==> src/rtl/ones_run_tx.sv <==
// rtl/ones_run_tx.sv - serial run generator: LEN ones, GAP zero guard bits, done pulse
module ones_run_tx #(
    parameter int LEN_W = 4,
    parameter int GAP   = 1
) (
    input  logic             clk,
    input  logic             rst,
    input  logic             start,
    input  logic [LEN_W-1:0] len,
    output logic             ready,
    output logic             out,
    output logic             busy,
    output logic             done
);

    typedef enum logic [1:0] {
        IDLE  = 2'd0,
        ONES  = 2'd1,
        GUARD = 2'd2
    } state_t;

    localparam logic [7:0] GAP_L     = 8'(GAP);
    localparam logic       GAP_IS_1  = (GAP == 1);

    state_t           state_q;
    logic [LEN_W-1:0] ones_q;
    logic [7:0]       gap_q;
    logic             out_q;
    logic             busy_q;
    logic             ready_q;
    logic             done_q;

    // ones_q is the latched length, counted down so len = 2**LEN_W-1 never wraps
    always_ff @(posedge clk or negedge rst) begin
        if (!rst) begin
            state_q <= IDLE;
            ones_q  <= '0;
            gap_q   <= '0;
            out_q   <= 1'b0;
            busy_q  <= 1'b0;
            ready_q <= 1'b1;
            done_q  <= 1'b0;
        end else begin
            case (state_q)
                IDLE: begin
                    if (start) begin
                        ready_q <= 1'b0;
                        busy_q  <= 1'b1;
                        if (len != '0) begin
                            state_q <= ONES;
                            ones_q  <= len;
                            out_q   <= 1'b1;
                        end else begin
                            state_q <= GUARD;
                            gap_q   <= GAP_L;
                            done_q  <= GAP_IS_1;
                        end
                    end
                end
                ONES: begin
                    if (ones_q == LEN_W'(1)) begin
                        state_q <= GUARD;
                        ones_q  <= '0;
                        out_q   <= 1'b0;
                        gap_q   <= GAP_L;
                        done_q  <= GAP_IS_1;
                    end else begin
                        ones_q <= ones_q - LEN_W'(1);
                    end
                end
                GUARD: begin
                    if (gap_q == 8'd1) begin
                        state_q <= IDLE;
                        gap_q   <= '0;
                        busy_q  <= 1'b0;
                        ready_q <= 1'b1;
                        done_q  <= 1'b0;
                    end else begin
                        gap_q  <= gap_q - 8'd1;
                        done_q <= (gap_q == 8'd2);
                    end
                end
                default: begin
                    state_q <= IDLE;
                    out_q   <= 1'b0;
                    busy_q  <= 1'b0;
                    ready_q <= 1'b1;
                    done_q  <= 1'b0;
                end
            endcase
        end
    end

    assign ready = ready_q;
    assign out   = out_q;
    assign busy  = busy_q;
    assign done  = done_q;

endmodule
==> config.mk <==
export PLATFORM = asap7
export DESIGN_NAME = ones_run_tx
export DESIGN_NICKNAME = d
export VERILOG_FILES = /design/src/rtl/ones_run_tx.sv
export SDC_FILE = /design/constraint.sdc
export NUM_CORES = 1
export LEC_CHECK = 0
export BUFFER_PORTS_ARGS = -buffer_cell BUFx4_ASAP7_75t_R
export CELL_PAD_IN_SITES_DETAIL_PLACEMENT = 1
export CELL_PAD_IN_SITES_GLOBAL_PLACEMENT = 2
export CORE_MARGIN = 1
export CORE_UTILIZATION = 30
export CORNER = BC
export CTS_BUF_LIST = BUFx4_ASAP7_75t_R BUFx8_ASAP7_75t_R BUFx16f_ASAP7_75t_R
export DETAILED_ROUTE_END_ITERATION = 6
export GPL_TIMING_DRIVEN = 0
export PLACE_DENSITY = 0.66
export SLEW_MARGIN = 20
export SYNTH_ARGS = -nofsm -noshare
export SYNTH_HDL_FRONTEND = slang
export SYNTH_SLANG_ARGS = --single-unit
==> constraint.sdc <==
# times in ps, capacitances in fF
create_clock -name clk -period 170 [get_ports clk]
set_input_delay 34 -clock clk [delete_from_list [all_inputs] [get_ports clk]]
set_output_delay 34 -clock clk [all_outputs]
set_load 2 [all_outputs]
==> qor.csv, run 1 <==
metric,value,unit
Clock Power Share,49.5,%
CP Cell Sequence,AND4x1 > AND5x1 > OAI21x1 > AO32x1,
share of layout cells above drive strength 1,29.5,%
Final nets,157,
DPL Wire Length,271,um
DR pass1 iterations,2,
Sw Share,26.2,%
CP peak stage delay,57,ps
row cnt,26,
Yosys warning count,1,
ys async rst share,100,%
slew at the pin closest to its max-slew limit,43.9,ps
period utilization,95.2,%
largest cells by area after synthesis,"DFFASRHQNx1 (42%), OA21x2 (6.9%), AO21x1 (5.4%)",
IO Pins,11,
hold wc startpoint,start,
Mapped Cells,117,
Post-Syn Area per Cell,0.139,sq um
vias in the first global route,1218,
max_slew headroom,86.3,%
Worst VDD drop,2.66,mV
placer congestion estimate,0.515,
LEAKAGE,11.8,nW
WL per Instance,1.76,um
Power Internal,0.000181,W
Worst Path Buf+Inv,0,
fill count,330,
R2R depth,4,
max-cap violations,0,
fin. max-slew vios,0,
Switch Pwr,0.0000641,W
"Max FO, Critical Path",6,
status,completed,
synth cell count leaders,"DFFASRHQNx1 (18), INVx1 (15), OA21x2 (11)",
total track usage,5.38,%
WP data required,205,ps
I/O Buffers,9,
critical path data arrival time,197,ps
Longest Clk Path Bufs,2,
Setup crit start,gap_q[2],
Worst Hold Slack,3.12,ps
storage element area,6.82,sq um
Clock Latency Late Sink,39,ps
Netlist cell types,28,
Max Freq,6.18,GHz
cts bufs inserted,3,
setup ws final,8.09,ps
largest net degree at the start of global routing,19,
min Tclk post-route,162,ps
Via density,6.19,
DRC,0,
cell taking the most area after synthesis,DFFASRHQNx1,
die height,9.36,um
sequential power share,43.0,%
post-synthesis instance area,16.2,sq um
Critical R2R Launch,gap_q[2],
Starting Density,31.7,%
grt ovf,0,
CP max-delay cell,DFFASRHQNx1,
Area Overhead vs Synth,23.5,%
first-pass GRT wire length,596,um
Top delay family on crit path,simple AND/OR/NAND/NOR gates,
Die Area,87.6,sq um
ANT cells,0,
root buffer cell,BUFx4,
Comb pwr share,7.5,%
Post-synth top flop,DFFASRHQNx1,
post-CTS sizing,0,
WS Path Type,reg2reg,
final hold violation count,0,
crit start category,flop,
post-synthesis sequential area ratio,42.0,%
core area,51.2,sq um
"Clk pin slew, worst setup/hold paths",16,ps
Die X,9.36,um
CTS HTree Levels,1,
critical path depth,4,
"flops & latches, synth",18,
area share of the largest cell type after synthesis,42.0,%
Final ANT Viol Nets,0,
RSZ-0062 raised after global routing,false,
PD cells,12200,nW/um^2
Worst Hold Depth,2,
endpoints failing setup,0,
via count,1244,
most numerous cell in the Yosys netlist,DFFASRHQNx1,
TritonCTS clock tree,done,
Place WS,-2.09,ps
final WL,354,um
clk_skew,1.86,ps
Multi-input gate area,8.00,sq um
Hold Path Class,in2reg,
Starting DRT DRC Count,24,
crit end category,flop,
Clock Sinks,18,
[worst paths after layout]
kind	endpoint	slack, ps
setup / recovery	busy	8
hold / removal	ready	3
setup reg to reg	busy	8
hold reg to reg	done	40
max in group asynchronous	ready	134
min in group asynchronous	gap_q[3]	10
[cell type report]
class	instances	area share (%)
Buffer	6	3.12
Clock buffer	4	2.40
Inverter	16	3.71
Multi-Input combinational cell	76	39.9
Sequential cell	18	34.0
Tap cell	52	7.56
Tie cell	18	3.92
Timing Repair Buffer	11	5.38
[state kept, by name (all words and copies together) (netlist names)]
signal,count
gap_q,8
ones_q,4
out,1
done,1
state_q,2
ready,1
busy,1
[placed cells by master (no fill, tap or decap), drive strengths merged]
master     synthesis  final
OA221              1      1
AND3               4      4
TIEHI              1     18
NOR2               2      2
AOI22              4      4
OR4                4      4
AO21              11     11
OA22               1      1
AOI21              3      3
OAI22              1      1
OR3                3      3
AND5               5      5
AND4               2      2
AO32               2      2
OA21              11     11
INV               16     16
OR5                1      1
AND2               5      5
NAND2              7      7
OA211              2      2
DFFASRHQN         18     18
OAI21              7      7
BUF                6     21
[power groups by stage]
stage / Sequential [W] / Clock (W) / Combinational [W]
2_1_floorplan: 0.000108 / 0 / 0.00000929
3_3_place_gp: 0.000108 / 0 / 0.0000178
3_5_place_dp: 0.000108 / 0 / 0.0000179
4_1_cts: 0.000105 / 0.000125 / 0.0000184
5_1_grt: 0.000105 / 0.000129 / 0.0000196
6_report: 0.000105 / 0.000121 / 0.0000183
[cell families (layout without fill, tap and decap cells)]
logic type,after synthesis,in the layout,share of synthesized area (%)
AND/OR/NAND/NOR,33,33,19.5
buffers and inverters,22,37,8.44
flip-flops,18,18,42.0
other,1,18,0.269
AO/OA/AOI/OAI,43,43,29.8
[metrics by stage]
stage | utilization [%] | instance area, sq um | std cells | total power [W] | TNS (ps)
6_report | 39.2 | 20.1 | 201 | 0.000245 | 0
4_1_cts | 39.2 | 20.1 | 201 | 0.000249 | 0
3_5_place_dp | 37.9 | 19.4 | 195 | 0.000126 | -2.09
3_3_place_gp | 37.9 | 19.4 | 195 | 0.000126 | -2.69
2_1_floorplan | - | 17.0 | 134 | 0.000118 | 0
5_1_grt | 39.2 | 20.1 | 201 | 0.000254 | 0
[routing by layer]
metal	vias up	global-route usage [%]	part of all wire, %	routed length (um)
M1	467	-	-	-
M2	709	12.7	42	148
M3	59	10.2	47	168
M4	9	1.50	7.6	27
M5	0	1.76	2.5	9
M6	0	0	0	0
M7	-	0	0	0
[what timing repair did]
action                                  CTS  global route
endpoints found under the setup margin    1             0
setup buffers                             1             0
hold endpoints to repair                 11             0
hold buffers                              1             0
(Power assumes the default switching activity.)
==> run 2, diff against run 1 <==
Settings changed: GPL_ROUTABILITY_DRIVEN set to 1, REMOVE_ABC_BUFFERS set to 1.
==> run 2 against run 1 <==
Setup slack worse by 0.85 ps. Count of clock-buffer cells in the layout down 1. Via count down 0.16%. Cell count up 0.50%. Hold slack better by 4.5 ps. Critical path type unchanged. Global-route usage down 0.29 points. Non-clock buffer count up 2. Power down 11%. Combinational power up 2%. Clock skew up 0.40 ps. Highest routed layer unchanged.
==> qor.csv, run 2 (same netlist as run 1, synthesis figures left out) <==
metric,value,unit,change
Top Registers,"gap_q (8), ones_q (4), state_q (2)",,
post-CTS sizing,0,,unchanged
period utilization,95.7,%,+0.50 points
endpoints failing setup,0,,unchanged
Die X,9.36,um,unchanged
"Clk pin slew, worst setup/hold paths",17,ps,about the same
row cnt,26,,unchanged
Worst Hold Depth,2,,unchanged
status,completed,,
vias in the first global route,1212,,-0.49%
final hold violation count,0,,unchanged
ANT cells,0,,unchanged
Sw Share,28.9,%,+2.8 points
first-pass GRT wire length,576,um,-3.4%
"Max FO, Critical Path",7,,+1
share of layout cells above drive strength 1,30.0,%,+0.47 points
largest net degree at the start of global routing,19,,unchanged
clk_skew,2.26,ps,+0.402 ps
CP max-delay cell,DFFASRHQNx1,,
post-route insts no fill,202,,+0.50%
Largest Register,gap_q,,
max-cap violations,0,,unchanged
Max Freq,6.14,GHz,-0.52%
die height,9.36,um,unchanged
RSZ-0062 raised after global routing,false,,
IO Pins,11,,unchanged
CP Cell Sequence,AND5x1 > AND3x1 > NAND2x1 > AOI22x1,,
Largest register FFs,8,,unchanged
Comb pwr share,8.6,%,+1.1 points
Hold Path Class,in2reg,,
WP data required,196,ps,-9 ps
total track usage,5.10,%,-0.29 points
WL per Instance,1.69,um,-3.9%
I/O Buffers,10,,+1
Switch Pwr,0.0000631,W,-1.5%
Starting Density,31.7,%,unchanged
core area,51.2,sq um,unchanged
DR pass1 iterations,3,,+1
grt ovf,0,,unchanged
Die Area,87.6,sq um,unchanged
crit end category,flop,,
min Tclk post-route,163,ps,+0.849 ps
TritonCTS clock tree,done,,
final WL,342,um,-3.4%
CP peak stage delay,60,ps,+2 ps
Via density,6.15,,-0.66%
WS Path Type,reg2reg,,
via count,1242,,-0.16%
setup_tns,0,ps,unchanged
placer congestion estimate,0.499,,-3.0%
DPL Wire Length,249,um,-8.0%
placed cell count,190,,-2.6%
crit start category,flop,,
R2R depth,4,,unchanged
CTS HTree Levels,1,,unchanged
Power Internal,0.000155,W,-14%
PD cells,10900,nW/um^2,-11%
Longest Clk Path Bufs,2,,unchanged
critical path data arrival time,189,ps,-8 ps
Clock Power Share,43.1,%,-6.4 points
Tot Pwr,0.000218,W,-11%
Clock Sinks,18,,unchanged
"commonest non-fill, non-tap cells in the layout","DFFASRHQNx1 (18), TIEHIx1 (18), INVx1 (15), BUFx4 (13), OA21x2 (11)",,
root buffer cell,BUFx4,,
fin. max-slew vios,0,,unchanged
Starting DRT DRC Count,12,,-50%
Clock Latency Late Sink,39,ps,about the same
slew at the pin closest to its max-slew limit,47.8,ps,+3.92 ps
cts bufs inserted,3,,unchanged
sequential power share,48.3,%,+5.3 points
max_slew headroom,85.1,%,-1.2 points
Area Overhead vs Synth,23.7,%,
Final nets,159,,+1.3%
final core occ,39.3,%,+0.057 points
Worst VDD drop,2.60,mV,-2.3%
Final ANT Viol Nets,0,,unchanged
LEAKAGE,12.2,nW,+2.8%
DRC,0,,unchanged
==> run 2: final timing paths <==
path,start,to,slack [ps]
max in group asynchronous,rst,ready,136
min in group asynchronous,rst,gap_q[4],9
min,start,ready,8
max reg2reg,gap_q[0],gap_q[7],7
max,gap_q[0],gap_q[7],7
min reg2reg,done,done,40
==> run 2: worst max-delay path, delay by kind of cell, from the launching register on <==
kind            cells  cell delay (ps)
compound gates      1               12
flops               1               60
simple gates        3               78
==> run 2: metal layers <==
metal	routed length (um)	GRT usage (%)	up-vias	part of all wire, %
M7	0	0	-	0
M5	7	1.27	0	2.0
M4	26	1.41	9	7.6
M1	-	-	470	-
M6	0	0	0	0
M3	169	10.2	56	49
M2	138	11.8	707	40
==> run 2: stage by stage <==
step                cell area, sq um  setup slack (ps)  hold slack, ps
floorplan                       16.4             -9.46            8.21
detailed placement              18.9             -27.3            40.1
CTS                             20.1              6.04            7.80
global placement                18.9             -28.1            39.4
global route                    20.1              2.13            6.83
finish                          20.1              7.24            7.61
==> run 2: timing repair <==
action	4_1_cts	5_1_grt
setup buffers	8	0
endpoints found under the hold margin	3	0
setup endpoints to repair	16	0
hold buffers	1	0
==> run 2: layout make-up <==
type / count / area (sq um)
tap: 52 / 1.52
inverter: 16 / 0.744
timing repair buffer: 19 / 1.91
tie: 18 / 0.787
fill: 323 / 31.1
sequential: 18 / 6.82
multi-input combinational: 76 / 8.00
clock buffer: 3 / 0.306
==> run 2: power groups by stage <==
stage / sequential, W / combinational (W) / clock (W)
CTS: 0.000105 / 0.0000186 / 0.0000951
global placement: 0.000108 / 0.0000179 / 0
floorplan: 0.000108 / 0.00000780 / 0
finish: 0.000105 / 0.0000187 / 0.0000940
global route: 0.000105 / 0.0000197 / 0.0000988
detailed placement: 0.000108 / 0.0000180 / 0
==> run 3, diff against run 2 <==
--- a/config.mk
+++ b/config.mk
@@ -17,4 +17,5 @@
 export GPL_TIMING_DRIVEN = 0
 export PLACE_DENSITY = 0.66
+export RECOVER_POWER = 50
 export REMOVE_ABC_BUFFERS = 1
 export SLEW_MARGIN = 20
==> constraint.sdc (replaced) <==
# times in ps, capacitances in fF
create_clock -name clk -period 170 [get_ports clk]
set_input_delay 34 -clock clk [delete_from_list [all_inputs] [get_ports clk]]
set_output_delay 34 -clock clk [all_outputs]
set_load 5 [all_outputs]
==> run 3 against run 2 <==
Combinational power decreased by 2%. Cell count is the same. Clock skew unchanged. Non-clock buffer count stayed put. Via count unchanged. Fmax unchanged. Clock power about the same. First-iteration DRC count unchanged. Register-to-register slack is essentially flat. Wire length unchanged. Hold slack is the same. Critical path depth unchanged. Largest cell class unchanged. Largest power group unchanged.
==> qor.csv, run 3 (same netlist as run 1, synthesis figures left out) <==
metric,value,unit,change
CP peak stage delay,60,ps,about the same
RSZ-0062 raised after global routing,false,,
WP data required,196,ps,about the same
M4 wire length,26,um,unchanged
"commonest non-fill, non-tap cells in the layout","DFFASRHQNx1 (18), TIEHIx1 (18), INVx1 (15), BUFx4 (12), OA21x2 (11)",,
CP max-delay cell,DFFASRHQNx1,,
critical path data arrival time,189,ps,about the same
endpoints failing setup,0,,unchanged
vias in the first global route,1212,,unchanged
Worst Path Buf+Inv,0,,unchanged
Area Overhead vs Synth,23.5,%,
Sw Share,29.0,%,+0.041 points
final core occ,39.2,%,-0.057 points
core area,51.2,sq um,unchanged
period utilization,95.7,%,unchanged
DRC,0,,unchanged
cts bufs inserted,3,,unchanged
"Max FO, Critical Path",7,,unchanged
LEAKAGE,12.1,nW,-0.27%
crit end category,flop,,
crit start category,flop,,
Power Internal,0.000155,W,-0.20%
Switch Pwr,0.0000631,W,about the same
Largest register FFs,8,,unchanged
Die X,9.36,um,unchanged
Starting Density,31.7,%,unchanged
total track usage,5.10,%,unchanged
placer congestion estimate,0.499,,unchanged
PD cells,10900,nW/um^2,about the same
ANT cells,0,,unchanged
final instance area,20.1,sq um,-0.14%
Top Registers,"gap_q (8), ones_q (4), state_q (2)",,
post-CTS sizing,0,,unchanged
TritonCTS clock tree,done,,
routed wl M3,169,um,unchanged
Final ANT Viol Nets,0,,unchanged
clk_skew,2.26,ps,unchanged
dpl cell area,18.9,sq um,unchanged
share of layout cells above drive strength 1,30.0,%,unchanged
CP Cell Sequence,AND5x1 > AND3x1 > NAND2x1 > AOI22x1,,
min Tclk post-route,163,ps,unchanged
"Clk pin slew, worst setup/hold paths",17,ps,about the same
IO Pins,11,,unchanged
row cnt,26,,unchanged
Max Freq,6.14,GHz,unchanged
DR top layer,M5,,
WL per Instance,1.69,um,unchanged
Largest Register,gap_q,,
Clock Sinks,18,,unchanged
Clock Latency Late Sink,39,ps,about the same
final WL,342,um,unchanged
I/O Buffers,10,,unchanged
Comb pwr share,8.4,%,-0.2 points
root buffer cell,BUFx4,,
wl on M2,138,um,unchanged
die height,9.36,um,unchanged
Hold Path Class,in2reg,,
largest net degree at the start of global routing,19,,unchanged
Starting DRT DRC Count,12,,unchanged
WS Path Type,reg2reg,,
Top delay family on crit path,simple AND/OR/NAND/NOR gates,,
status,completed,,
Longest Clk Path Bufs,2,,unchanged
max-cap violations,0,,unchanged
sequential power share,48.4,%,about the same
Final nets,159,,unchanged
via count,1242,,unchanged
first-pass GRT wire length,576,um,unchanged
slew at the pin closest to its max-slew limit,62.7,ps,+14.9 ps
CTS HTree Levels,1,,unchanged
Via density,6.15,,unchanged
max_slew headroom,80.4,%,-4.6 points
DPL Wire Length,249,um,unchanged
final hold violation count,0,,unchanged
Die Area,87.6,sq um,unchanged
Worst VDD drop,2.60,mV,about the same
grt ovf,0,,unchanged
DR pass1 iterations,3,,unchanged
fin. max-slew vios,0,,unchanged
Clock Power Share,43.2,%,about the same
==> run 3: metrics by stage <==
stage / worst slack, ps / total power (W) / std cells / setup TNS (ps) / hold WS (ps)
floorplan: -9.46 / 0.000116 / 128 / -40.4 / 8.21
global placement: -28.1 / 0.000126 / 190 / -288 / 39.4
detailed placement: -27.3 / 0.000126 / 190 / -276 / 40.1
CTS: 6.04 / 0.000219 / 202 / 0 / 7.80
global route: 2.13 / 0.000223 / 202 / 0 / 6.83
finish: 7.24 / 0.000218 / 202 / 0 / 7.61
==> run 3: layer usage <==
| metal | track usage [%] | vias up |
|---|---|---|
| M7 | 0 | - |
| M6 | 0 | 0 |
| M5 | 1.27 | 0 |
| M4 | 1.41 | 9 |
| M3 | 10.2 | 56 |
| M2 | 11.8 | 707 |
| M1 | - | 470 |
==> run 3: worst paths after layout <==
check                      depth (start not counted)     start  endpoint  slack (ps)
hold reg to reg                                    1      done      done          40
setup / recovery                                   4  gap_q[0]  gap_q[7]           7
max in group asynchronous                          2       rst     ready         126
min in group asynchronous                          2       rst  gap_q[4]          12
setup reg to reg                                   4  gap_q[0]  gap_q[7]           7
hold / removal                                     2     start     ready           8
==> run 3: cell type report <==
class	instances	area [sq um]
multi-input cells	76	8.00
well taps	52	1.52
fillers	324	31.1
inverters	16	0.744
tie cells	18	0.787
clock buffers	3	0.306
flip-flops and latches	18	6.82
repair buffers	19	1.88
==> run 3: timing repair <==
item | 4_1_cts | 5_1_grt
hold endpoints to repair | 3 | 0
setup endpoints to repair | 16 | 0
setup buffers | 8 | 0
hold buffers | 1 | 0
==> run 3: power groups by stage <==
stage	Clock, W	Sequential (W)	Combinational, W
2_1_floorplan	0	0.000108	0.00000780
3_3_place_gp	0	0.000108	0.0000179
3_5_place_dp	0	0.000108	0.0000180
4_1_cts	0.0000951	0.000105	0.0000186
5_1_grt	0.0000988	0.000105	0.0000194
6_report	0.0000940	0.000105	0.0000183
